<file path="src/rtl/hs32_bus_arb.sv">
// Three-channel arbiter for a single 32-bit handshake bus: fixed priority ch0>ch1>ch2
// with starvation promotion for ch1/ch2 and a per-transaction ready timeout.
module hs32_bus_arb #(
    parameter int unsigned STARVE_LIMIT = 4,
    parameter int unsigned TIMEOUT      = 255
) (
    input  logic        clk,
    input  logic        reset,
    output logic [31:0] addr,
    output logic        rw,
    input  logic [31:0] din,
    output logic [31:0] dout,
    output logic        valid,
    input  logic        ready,
    input  logic [31:0] addr0,
    input  logic [31:0] addr1,
    input  logic [31:0] addr2,
    input  logic [31:0] dtw0,
    input  logic [31:0] dtw1,
    input  logic [31:0] dtw2,
    input  logic        rw0,
    input  logic        rw1,
    input  logic        rw2,
    input  logic        req0,
    input  logic        req1,
    input  logic        req2,
    output logic        rdy0,
    output logic        rdy1,
    output logic        rdy2,
    output logic [31:0] dtr0,
    output logic [31:0] dtr1,
    output logic [31:0] dtr2,
    output logic        err
);
    typedef enum logic {IDLE, BUSY} state_t;

    localparam logic [3:0] LIMIT    = 4'(STARVE_LIMIT);
    localparam logic [7:0] TMO_LAST = 8'(TIMEOUT - 1);

    state_t      state_q, state_d;
    logic [1:0]  gnt_q, gnt_d;
    logic [31:0] addr_q, addr_d;
    logic [31:0] dout_q, dout_d;
    logic        rw_q, rw_d;
    logic [7:0]  tmo_q, tmo_d;
    logic [2:0]  rdy_q, rdy_d;
    logic        err_q, err_d;
    logic [31:0] dtr_q [3];
    logic [31:0] dtr_d [3];
    logic [3:0]  wait_q [1:2];

    logic [31:0] ch_addr [3];
    logic [31:0] ch_dtw  [3];
    logic [2:0]  ch_rw;
    logic [2:0]  ch_req;
    logic [1:0]  sel;
    logic        grant_evt;

    assign ch_addr = '{addr0, addr1, addr2};
    assign ch_dtw  = '{dtw0, dtw1, dtw2};
    assign ch_rw   = {rw2, rw1, rw0};
    assign ch_req  = {req2, req1, req0};

    assign grant_evt = (state_q == IDLE) && (|ch_req);

    // A starved channel outranks ch0; ch1 wins when both are starved.
    always_comb begin
        sel = 2'd2;
        if (req1 && wait_q[1] == LIMIT)      sel = 2'd1;
        else if (req2 && wait_q[2] == LIMIT) sel = 2'd2;
        else if (req0)                       sel = 2'd0;
        else if (req1)                       sel = 2'd1;
    end

    generate
        for (genvar gi = 1; gi <= 2; gi++) begin : g_wait
            always_ff @(posedge clk) begin
                if (reset || !ch_req[gi]) begin
                    wait_q[gi] <= '0;
                end else if (grant_evt) begin
                    if (sel == 2'(gi))           wait_q[gi] <= '0;
                    else if (wait_q[gi] != LIMIT) wait_q[gi] <= wait_q[gi] + 4'd1;
                end
            end
        end
    endgenerate

    always_comb begin
        state_d = state_q;
        gnt_d   = gnt_q;
        addr_d  = addr_q;
        dout_d  = dout_q;
        rw_d    = rw_q;
        tmo_d   = tmo_q;
        rdy_d   = '0;
        err_d   = 1'b0;
        for (int i = 0; i < 3; i++) dtr_d[i] = dtr_q[i];

        case (state_q)
            IDLE: begin
                if (|ch_req) begin
                    state_d = BUSY;
                    gnt_d   = sel;
                    addr_d  = ch_addr[sel];
                    dout_d  = ch_dtw[sel];
                    rw_d    = ch_rw[sel];
                    tmo_d   = '0;
                end
            end
            BUSY: begin
                // ready takes precedence over a timeout expiring on the same edge
                if (ready || tmo_q == TMO_LAST) begin
                    state_d = IDLE;
                    err_d   = !ready;
                    for (int i = 0; i < 3; i++) begin
                        if (gnt_q == 2'(i)) begin
                            rdy_d[i] = 1'b1;
                            if (!rw_q) dtr_d[i] = ready ? din : 32'd0;
                        end
                    end
                end else begin
                    tmo_d = tmo_q + 8'd1;
                end
            end
            default: state_d = IDLE;
        endcase
    end

    always_ff @(posedge clk) begin
        if (reset) begin
            state_q <= IDLE;
            gnt_q   <= '0;
            addr_q  <= '0;
            dout_q  <= '0;
            rw_q    <= 1'b0;
            tmo_q   <= '0;
            rdy_q   <= '0;
            err_q   <= 1'b0;
            for (int i = 0; i < 3; i++) dtr_q[i] <= '0;
        end else begin
            state_q <= state_d;
            gnt_q   <= gnt_d;
            addr_q  <= addr_d;
            dout_q  <= dout_d;
            rw_q    <= rw_d;
            tmo_q   <= tmo_d;
            rdy_q   <= rdy_d;
            err_q   <= err_d;
            for (int i = 0; i < 3; i++) dtr_q[i] <= dtr_d[i];
        end
    end

    assign valid = (state_q == BUSY);
    assign addr  = addr_q;
    assign dout  = dout_q;
    assign rw    = rw_q;
    assign err   = err_q;
    assign rdy0  = rdy_q[0];
    assign rdy1  = rdy_q[1];
    assign rdy2  = rdy_q[2];
    assign dtr0  = dtr_q[0];
    assign dtr1  = dtr_q[1];
    assign dtr2  = dtr_q[2];
endmodule

</file>
<file path="config.mk">
export PLATFORM = ihp-sg13g2
export DESIGN_NAME = hs32_bus_arb
export DESIGN_NICKNAME = d
export VERILOG_FILES = /design/src/rtl/hs32_bus_arb.sv
export SDC_FILE = /design/constraint.sdc
export NUM_CORES = 1
export LEC_CHECK = 0
export ABC_AREA = 1
export ABC_CLOCK_PERIOD_IN_PS = 1560
export BUFFER_PORTS_ARGS = -buffer_cell sg13g2_buf_2
export CAP_MARGIN = 5
export CORE_MARGIN = 20
export CORE_UTILIZATION = 35
export CTS_CLUSTER_SIZE = 5
export DETAILED_ROUTE_END_ITERATION = 16
export PLACE_DENSITY = 0.55
export REMOVE_ABC_BUFFERS = 1
export SLEW_MARGIN = 25
export SYNTH_ARGS = -nofsm -noshare
export SYNTH_HDL_FRONTEND = slang
export SYNTH_SLANG_ARGS = --single-unit
</file>
<file path="constraint.sdc">
create_clock -name clk -period 1.56 [get_ports clk]
set_input_delay 0.312 -clock clk [delete_from_list [all_inputs] [get_ports clk]]
set_output_delay 0.312 -clock clk [all_outputs]
set_load 0.005 [all_outputs]
</file>
# After elaboration in Yosys (flattened, before gate mapping)
# Memories as Yosys holds them, arrays and structs flattened.
# Index checks and enable logic that the tools add are counted.
# W data, S select, Z words.
[classes] addsub=3 order_cmp=2 eq_ne=11 muxes=62 bitwise_logic=10 n_reduce_logical=14
[op_table] op="$mux W32" count=14
[op_table] op="$mux W96" count=2
[op_table] op="$bmux W32 S2" count=2
[op_table] op="$mux W1" count=31
[op_table] op="$mux W4" count=4
[op_table] op="$mux W8" count=2
[op_table] op="$pmux W8 S2" count=1
[op_table] op="$add A4 B1 Y4 const B" count=2
[op_table] op="$add A8 B1 Y8 const B" count=1
[op_table] op="$eq A4 B3 Y1 const B" count=2
[op_table] op="$eq A8 B8 Y1 const B" count=1
[op_table] op="$mux W2" count=4
[op_table] op="$ne A4 B3 Y1 const B" count=2
[op_table] op="$or A1 B1 Y1" count=7
[op_table] op="$reduce_or A3 Y1" count=2
[op_table] op="$eq A2 B1 Y1 const B" count=2
[op_table] op="$eq A2 B2 Y1 const B" count=2
[op_table] op="$reduce_and A2 Y1" count=2
[op_table] op="$ge A3 B3 Y1 const B" count=1
[op_table] op="$logic_and A1 B1 Y1" count=3
[op_table] op="$logic_not A1 Y1" count=3
[op_table] op="$logic_or A1 B1 Y1" count=3
[op_table] op="$lt A2 B3 Y1 const B" count=1
[op_table] op="$not A2 Y3" count=1
[op_table] op="6 further kinds" count=7
[word_totals] register_bits=80 ram_bits=104 out_inout_bits=166 elab_cells=112 memories=2
[memory_table] name="dtr_q" words=3 word_bits=32 rd=3 rd_ports_with_merged_regs=0 write_ports=3 line_no="48" rtl="logic [31:0] dtr_q [3];"
[memory_table] name="wait_q" words=2 word_bits=4 rd=2 rd_ports_with_merged_regs=0 write_ports=2 line_no="50" rtl="logic [3:0] wait_q [1:2];"

# Logic depth before layout (Yosys ltp)
# Gate-level depths: netlist of the first run.
[depth] word_depth=11 depth_mapped=12 depth_no_buf=10

# Worst setup path after synthesis of the first run
# OpenSTA, ideal clock, no wires.
[synth_timing] path_kind="input -> register" startpoint="in req0" endpoint="reg addr_q[0] (netlist: addr[0])" setup_time_ns=0.130 t_arrival_ns=0.988 setup_slack_ns=0.442 stages=9 n_path_buf=3 path_cell_list="inv_1 > nand2_2 > nor2_1 > nor2_2 > buf_8 > buf_8 > buf_1 > o21ai_1 > a21oi_2"
[synth_between] elab_chain_cells=7 word_cells_on_any_way=9 cone_classes="mux: 6; bitwise: 1; reduce/logical: 2"
[synth_rtl] element="from (decl)" line_no="24" rtl="input logic req0,"
[synth_rtl] element="$mux W2" line_no="71" rtl="else if (req0) sel = 2'd0;"
[synth_rtl] element="$mux W2" line_no="70" rtl="else if (req2 && wait_q[2] == LIMIT) sel = 2'd2;"
[synth_rtl] element="$mux W2" line_no="69" rtl="if (req1 && wait_q[1] == LIMIT) sel = 2'd1;"
[synth_rtl] element="$not A2 Y3 (not written as such)" line_no="104" rtl="addr_d = ch_addr[sel];"
[synth_rtl] element="$bmux W32 S2" line_no="104"
[synth_rtl] element="$mux W32 (not written as such) (2 in a row)" line_no="104"
[synth_rtl] element="to (signal assigned)" line_no="143" rtl="addr_q <= addr_d;"
[synth_rtl] element="to (decl)" line_no="42" rtl="logic [31:0] addr_q, addr_d;"
# Parallel ways exist; a longest one is shown, timed or not. The select of a mux whose other input is x is not followed.
# A chain may end at the register's enable or synchronous reset.

==> results of run 1 <==
==> metrics by stage <==
step                      util (%)  power, mW
after floorplan                  -       7.50
after global placement        45.2       8.30
after detailed placement      45.3       8.31
after CTS                     48.0       13.0
after global routing          48.1       13.3
final                         48.1       12.9
==> report_power, final <==
group	internal (mW)	switching, mW
sequential	6.72	0.114
clock	3.06	1.54
combinational	0.607	0.824
total	10.4	2.48
==> kinds of logic after synthesis <==
family | after synthesis | share of synthesized area, %
compound gates | 220 | 11.0
buf+inv | 292 | 11.9
other cells | 1 | 0.0366
xor+xnor | 4 | 0.293
simple gates | 731 | 31.3
flops | 184 | 45.5
==> per-layer routing <==
metal	wire [um]	vias up	GRT usage, %
Metal1	-	5898	-
Metal2	24800	4773	18.7
Metal3	30300	93	18.4
Metal4	457	3	0
Metal5	13	-	0
==> worst min path at each step <==
stage | to | cells after the start
2_1_floorplan | tmo_q[6] | 2
3_3_place_gp | wait_q[1][2] | 2
3_5_place_dp | wait_q[1][2] | 2
4_1_cts | err | 2
5_1_grt | err | 2
6_report | err | 2
==> Yosys cell counts, drive strengths merged <==
cell type | instances | area (um^2)
inv | 186 | 1040
dfrbpq | 184 | 9010
nand3b | 1 | 12.7
xnor2 | 4 | 58.1
nor2 | 209 | 1530
a21oi | 77 | 873
nor3 | 106 | 1460
nand2b | 3 | 27.2
o21ai | 142 | 1290
tiehi | 1 | 7.26
nand3 | 74 | 671
nor2b | 2 | 21.8
nor4 | 1 | 10.9
a21o | 1 | 12.7
buf | 106 | 1320
nand4 | 1 | 10.9
nand2 | 334 | 2450
==> state kept, by name, summed over array words and instances, names as in the netlist <==
register and count:
dtr_q 96, addr 32, dout 32, tmo_q 8
wait_q 8, rdy_q 3, gnt_q 2, err 1
rw 1, valid 1
==> placed cells by master, fill, tap and decap left out <==
cell	Yosys	final
nor2_2	5	5
buf_16	0	17
buf_2	21	432
nand2_2	7	7
nor3_1	37	37
a21oi_2	32	32
nand3_1	74	74
buf_8	23	50
inv_4	5	5
nand4_1	1	1
inv_2	2	2
o21ai_1	142	142
inv_1	179	187
buf_4	19	6
nand2_1	327	327
nor2b_2	1	1
nor2b_1	1	1
nand2b_1	3	3
nand3b_1	1	1
xnor2_1	4	4
dfrbpq_1	184	184
buf_1	43	133
tiehi	1	184
nor2_1	204	204
nor3_2	69	69
a21o_1	1	1
a21oi_1	45	45
nor4_1	1	1
==> area by class of cell <==
class | instances | area (um^2) | share of cell area [%]
Timing Repair Buffer | 589 | 5420 | 20.2
Inverter | 186 | 1040 | 3.89
Clock inverter | 8 | 43.5 | 0.163
Clock buffer | 49 | 1500 | 5.61
Multi-Input combinational cell | 955 | 8430 | 31.5
Sequential cell | 184 | 9010 | 33.6
Tie cell | 184 | 1340 | 4.98
==> what timing repair did <==
item	4_1_cts	5_1_grt
hold endpoints to repair	0	0
setup buffers	0	3
endpoints found under the setup margin	0	5
==> flow_summary.toml, run 1 <==
[critical_path]
r2r-start = "wait_q[2][2]"
worstPathMaxFanout = 8
cp_common_cell = "buf_1"
critPathCapture = "addr[24]"
reg2regPathDepth = 10
critPathTopFamily = "buffers and inverters"
cp.arrival_ns = 1.68
cp_num_buf_inv = 4
slowest_delay_ns = 0.21
path_class = "flop to flop"
path_depth = 10
endpoint_kind = "flop"
crit_chain = "inv_4 -> nor2_2 -> nand3_1 -> buf_1 -> a21oi_2 -> buf_1 -> buf_1 -> o21ai_1 -> nand2_1 -> a21oi_1"
crit_start = "wait_q[2][2]"
slowest_stage = "dfrbpq_1"
r2r_slack_ns = 0.13
critPathRequiredTime_ns = 1.81
cp-start-kind = "flop"
worstReg2RegEnd = "addr[24]"

[clock_tree]
insertion_delay_ns = 0.37
ctsResizeCount = 0
clk_pin_slew_ns = 0.03
cts_made_buffers = 49
htreeDepth = 5
cts_tree = "done"
cts.sinks = 184
clockBufferDepth = 3
ctsHoldBuffers = 0
root_buffer = "buf_8"

[layout]
nets = 2382
fillers = 3490
drive_gt1_share_pct = 29.0
antenna_cells = 0
design_area_um2 = 26800
syn_to_final_growth_pct = 35.2
final_cells = 2155

[power_and_ir_drop]
peakVddDrop_mv = 14.1
power.leakage_nw = 1940
cellPowerDensity_nw_per_um2 = 480

[route]
first_iter_violations = 428
totalWireLength_mm = 55.6
firstDrtPassIters = 4
num_vias = 10800
viasPerCell = 5.00
drc = 0
wl_per_cell_um = 25.8
ant_nets = 0

[timing]
drv_fanout = 1
slew_violations = 0
fin_worst_skew_ns = 0.00640
worst_slack_ns = 0.133
maxSlewHeadroom_pct = 88.4
fmax_ghz = 0.701
tightestPinTransition_ns = 0.291
rsz0062_at_grt = "no"
fin_crit_sh_pct = 91.5
setup_viol = 0
holdWs_ns = 0.181
fin_crit_ns = 1.43
hold_viol_final = 0
tns_ns = 0

[synth]
synth-seq-cells = 184
yosys_warnings = 2
syn_area_um2 = 19800
syn_avg_cell_area_um2 = 13.8
ys_seq_area_share_pct = 45.5
synthCells = 1432
ys_types = 27

[placement]
place_congestion = 0.652
port_buffers = 398
dpl_cell_area_um2 = 25200
numPlacedInstances = 2095
place_hpwl_mm = 46.7
dp_slack_ns = 0.0488

[floorplanning]
boundaryPins = 399
initial_utilization_pct = 35.6
die_w_um = 278
die_h_um = 278
nWellTaps = 0
dieArea_um2 = 77300
core_area_um2 = 55700
fp-row-count = 62

[global_routing]
grt_antenna_before_repair = 0
track_usage_pct = 9.30
grt_pass1_wl_mm = 82.3
first_global_vias = 11800
grt_max_degree = 17
grt-ovfl-total = 0

[job]
max-cap-violations = 0

[outcome]
status = "finished, violations left"
violations = "fanout limit"

[min_path]
hp-class = "input port to flop"
hp-start = "ready"
Note: power is estimated with default switching activity, not from simulation.
==> run 2: changes to the inputs <==
--- a/config.mk
+++ b/config.mk
@@ -10,10 +10,10 @@
 export BUFFER_PORTS_ARGS = -buffer_cell sg13g2_buf_2
 export CAP_MARGIN = 5
 export CORE_MARGIN = 20
-export CORE_UTILIZATION = 35
+export CORE_UTILIZATION = 57
 export CTS_CLUSTER_SIZE = 5
 export DETAILED_ROUTE_END_ITERATION = 16
-export PLACE_DENSITY = 0.55
+export PLACE_DENSITY = 0.86
 export REMOVE_ABC_BUFFERS = 1
 export SLEW_MARGIN = 25
 export SYNTH_ARGS = -nofsm -noshare
==> flow_summary.toml, run 2 (synthesis results as in run 1) <==
[outcome]
status = "finished, violations left"
violations = "fanout limit"

[power_and_ir_drop]
p_int_mw = 10.4
power.leakage_nw = 649
swShare_pct = 19.2
p_seq_share_pct = 53.2
pwr-share-comb_pct = 11.1
power_mw = 12.8
cellPowerDensity_nw_per_um2 = 484
peakVddDrop_mv = 9.00
p_sw_mw = 2.46
p_clk_share_pct = 35.7

[critical_path]
reg2regPathDepth = 12
cp-start-kind = "flop"
path_class = "flop to flop"
critPathRequiredTime_ns = 1.80
critPathTopFamily = "buffers and inverters"
r2r-start = "wait_q[2][2]"
crit_chain = "inv_4 -> nor2_2 -> nand3_1 -> buf_4 -> buf_4 -> buf_1 -> buf_1 -> nand3_1 -> nand2_1 -> nand2_1 -> nand2_1 -> a21oi_1"
slowest_stage = "dfrbpq_1"
endpoint_kind = "flop"
cp.arrival_ns = 1.65
worstPathMaxFanout = 8
worstReg2RegEnd = "addr[18]"
cp_common_cell = "nand2_1"
r2r_slack_ns = 0.15
cp_num_buf_inv = 5
slowest_delay_ns = 0.22

[layout]
regMostFlops = "dtr_q"
drive_gt1_share_pct = 29.0
mostFrequentLayoutCell = "buf_2"
fin_util_pct = 78.6
largest_reg_flops = 96
antenna_cells = 0
final_cells = 2138
multi_input_area_um2 = 8430
nets = 2365
seqCellArea_um2 = 9010
final_cell_mix = "buf_2 (424), nand2_1 (327), nor2_1 (204)"
fillers = 1443
syn_to_final_growth_pct = 34.1

[clock_tree]
cts_tree = "done"
root_buffer = "buf_8"
clk_pin_slew_ns = 0.03
insertion_delay_ns = 0.38
cts.sinks = 184
ctsResizeCount = 0
clockBufferDepth = 3
cts_made_buffers = 49
htreeDepth = 5

[floorplanning]
dieArea_um2 = 51300
initial_utilization_pct = 58.7
boundaryPins = 399
fp-row-count = 48
nWellTaps = 0
die_w_um = 226
die_h_um = 226
core_area_um2 = 33800

[global_routing]
grt_max_degree = 17
grt_antenna_before_repair = 0
first_global_vias = 11600
grt_pass1_wl_mm = 81.7
track_usage_pct = 13.8
grt-ovfl-total = 0

[placement]
numPlacedInstances = 2079
place_congestion = 0.656
place_hpwl_mm = 44.0
dp_slack_ns = 0.00140
port_buffers = 398

[route]
ant_nets = 0
totalWireLength_mm = 54.2
first_iter_violations = 566
num_vias = 11400
drc = 0
viasPerCell = 5.33
firstDrtPassIters = 5
wl_per_cell_um = 25.3

[timing]
fin_crit_ns = 1.41
fin_worst_skew_ns = 0.0127
tightestPinTransition_ns = 0.312
drv_fanout = 1
rsz0062_at_grt = "no"
hold_viol_final = 0
slew_violations = 0
worst_slack_ns = 0.149
fin_crit_sh_pct = 90.5
maxSlewHeadroom_pct = 87.5
fmax_ghz = 0.709
setup_viol = 0

[min_path]
hp-class = "input port to flop"
hold-path-endpoint = "err"
holdPathStages = 2
hp-start = "ready"

[job]
max-cap-violations = 0
[run 2: cell count changes in the layout (fill, tap and decap cells not counted), sizes merged]
cell,before,now
buf,638,621
[run 2: layout make-up]
class	count	area share, %
inverter	186	3.93
tie	184	5.03
sequential	184	33.9
clock buffer	49	5.66
clock inverter	8	0.164
multi-input combinational	955	31.7
timing repair buffer	572	19.6
[run 2: power groups by stage]
stage          Clock, mW  Sequential [mW]  Combinational, mW
2_1_floorplan          0             6.85              0.646
3_3_place_gp           0             6.88               1.35
3_5_place_dp           0             6.89               1.39
4_1_cts             4.60             6.84               1.41
5_1_grt             4.80             6.85               1.58
6_report            4.58             6.84               1.43
[run 2: worst max-delay path by stage]
stage	to	slack, ns	cells past startpoint	startpoint
2_1_floorplan	wait_q[2][3]	-1.71	5	req2
3_3_place_gp	addr[0]	0.09	10	req2
3_5_place_dp	addr[29]	0.001	10	req2
4_1_cts	addr[18]	0.06	11	wait_q[2][2]
5_1_grt	addr[29]	0.05	11	wait_q[2][0]
6_report	addr[18]	0.15	12	wait_q[2][2]
[run 2: timing repair]
item / in CTS / in global routing
hold buffers: 0 / 0
setup buffers: 0 / 2
setup endpoints to repair: 0 / 9
[run 2: metrics by stage]
step / hold WS [ns] / TNS [ns] / cell area [um^2]
floorplan: 0.272 / -156.72 / 19800
global placement: 0.296 / 0 / 25000
detailed placement: 0.292 / 0 / 25000
CTS: 0.120 / 0 / 26600
global route: 0.119 / 0 / 26600
finish: 0.139 / 0 / 26600
[run 2: layer usage]
| layer | vias up | wire, um | global-route usage (%) |
|---|---|---|---|
| Metal5 | - | 82 | 0 |
| Metal4 | 10 | 2150 | 0.257 |
| Metal3 | 376 | 25800 | 23.2 |
| Metal2 | 5165 | 26100 | 32.6 |
| Metal1 | 5851 | - | - |
==> run 3: changes to the inputs <==
==> constraint.sdc (replaced) <==
create_clock -name clk -period 1.56 [get_ports clk]
set_input_delay 0.156 -clock clk [delete_from_list [all_inputs] [get_ports clk]]
set_output_delay 0.156 -clock clk [all_outputs]
set_load 0.005 [all_outputs]
==> flow_summary.toml, run 3 (synthesis results as in run 1) <==
[power_and_ir_drop]
p_clk_share_pct = 35.8
pwr-share-comb_pct = 10.9
power_mw = 12.8
cellPowerDensity_nw_per_um2 = 486
peakVddDrop_mv = 7.66
p_int_mw = 10.3
swShare_pct = 19.1
p_sw_mw = 2.45
p_seq_share_pct = 53.4
power.leakage_nw = 647

[critical_path]
endpoint_kind = "flop"
path_class = "flop to flop"
critPathRequiredTime_ns = 1.79
critPathCapture = "dtr_q[0][80]"
slowest_stage = "dfrbpq_1"
critPathTopFamily = "simple AND/OR/NAND/NOR gates"
path_depth = 10
r2r_slack_ns = 0.12
reg2regPathDepth = 10
cp_num_buf_inv = 3
cp-start-kind = "flop"
worstPathMaxFanout = 8
slowest_delay_ns = 0.22
worstReg2RegEnd = "dtr_q[0][80]"
cp.arrival_ns = 1.67
crit_chain = "nand2_1 -> nor3_2 -> nand2_1 -> nand2_2 -> nand3_1 -> inv_4 -> buf_2 -> buf_2 -> nor2_1 -> nor3_1"
r2r-start = "tmo_q[4]"
crit_start = "tmo_q[4]"

[floorplanning]
die_w_um = 226
nWellTaps = 0
core_area_um2 = 33800
fp-row-count = 48
die_h_um = 226
dieArea_um2 = 51300
boundaryPins = 399
initial_utilization_pct = 58.7

[outcome]
status = "finished, violations left"
violations = "fanout limit"

[global_routing]
grt-ovfl-total = 0
grt_antenna_before_repair = 0
first_global_vias = 11700
grt_pass1_wl_mm = 81.2
grt_max_degree = 17
track_usage_pct = 13.7

[layout]
syn_to_final_growth_pct = 32.9
largest_reg_flops = 96
fillers = 1483
antenna_cells = 0
mostFrequentLayoutCell = "buf_2"
regMostFlops = "dtr_q"
final_cell_mix = "buf_2 (429), nand2_1 (327), nor2_1 (204)"
drive_gt1_share_pct = 28.5
nets = 2359

[placement]
place_congestion = 0.650
dp_slack_ns = 0.0564
place_hpwl_mm = 43.1
port_buffers = 398

[min_path]
hp-class = "input port to flop"

[route]
viasPerCell = 5.36
first_iter_violations = 624
drc = 0
totalWireLength_mm = 53.7
ant_nets = 0
num_vias = 11400
firstDrtPassIters = 5
wl_per_cell_um = 25.2

[clock_tree]
clockBufferDepth = 3
cts.sinks = 184
cts_tree = "done"
root_buffer = "buf_8"
clk_pin_slew_ns = 0.03
insertion_delay_ns = 0.37
cts_made_buffers = 49
htreeDepth = 5

[timing]
maxSlewHeadroom_pct = 87.8
fin_worst_skew_ns = 0.0104
slew_violations = 0
hold_viol_final = 0
fin_crit_sh_pct = 92.3
setup_viol = 0
fmax_ghz = 0.694
worst_slack_ns = 0.120
tightestPinTransition_ns = 0.305
drv_fanout = 1
fin_crit_ns = 1.44

[job]
max-cap-violations = 0
run 3: timing repair:
action | in CTS | in global routing
setup buffers | 0 | 2
hold buffers | 1 | 0
endpoints found under the hold margin | 1 | 0
resized for setup | 0 | 3
setup endpoints to repair | 0 | 38
run 3: layout make-up:
type / instances / area (um^2) / share of cell area (%)
Timing Repair Buffer: 566 / 4970 / 18.9
Sequential cell: 184 / 9010 / 34.2
Inverter: 186 / 1040 / 3.96
Multi-Input combinational cell: 955 / 8430 / 32.0
Clock inverter: 8 / 43.5 / 0.165
Tie cell: 184 / 1340 / 5.07
Clock buffer: 49 / 1500 / 5.71
run 3: worst min-delay path by stage:
stage	to	start	cells after the start
floorplan	gnt_q[0]	reset	1
global placement	wait_q[1][1]	wait_q[1][1]	2
detailed placement	wait_q[1][2]	wait_q[1][2]	2
CTS	dout[19]	dtw1[19]	5
global route	addr[27]	addr1[27]	5
finish	addr[27]	addr1[27]	5
run 3: power groups by stage:
| stage | combinational, mW | clock [mW] | sequential (mW) |
|---|---|---|---|
| 3_3_place_gp | 1.32 | 0 | 6.88 |
| 6_report | 1.39 | 4.57 | 6.83 |
| 2_1_floorplan | 0.646 | 0 | 6.85 |
| 3_5_place_dp | 1.35 | 0 | 6.88 |
| 4_1_cts | 1.36 | 4.60 | 6.83 |
| 5_1_grt | 1.54 | 4.79 | 6.84 |
run 3: metrics by stage:
stage,cells,area (um^2),TNS [ns],hold WS (ns),utilization [%]
3_5_place_dp,2072,24800,0,0.295,73.3
4_1_cts,2130,26300,0,0.0217,77.9
2_1_floorplan,1509,19800,-152.84,0.209,-
6_report,2132,26300,0,0.0464,78.0
3_3_place_gp,2072,24800,0,0.289,73.3
5_1_grt,2132,26300,-0.0222,0.0340,78.0
run 3: tightest hold or removal path: stages:
cell and delay (ns):
buf_2 0.06, nand2_1 0.03, nand2_1 0.05, nand2_1 0.04, a21oi_1 0.05
run 3: routing by layer:
layer	wire (um)	vias up	global-route usage, %
Metal5	16	-	0
Metal4	2340	2	0.437
Metal3	26200	378	23.6
Metal2	25200	5195	31.5
Metal1	-	5842	-
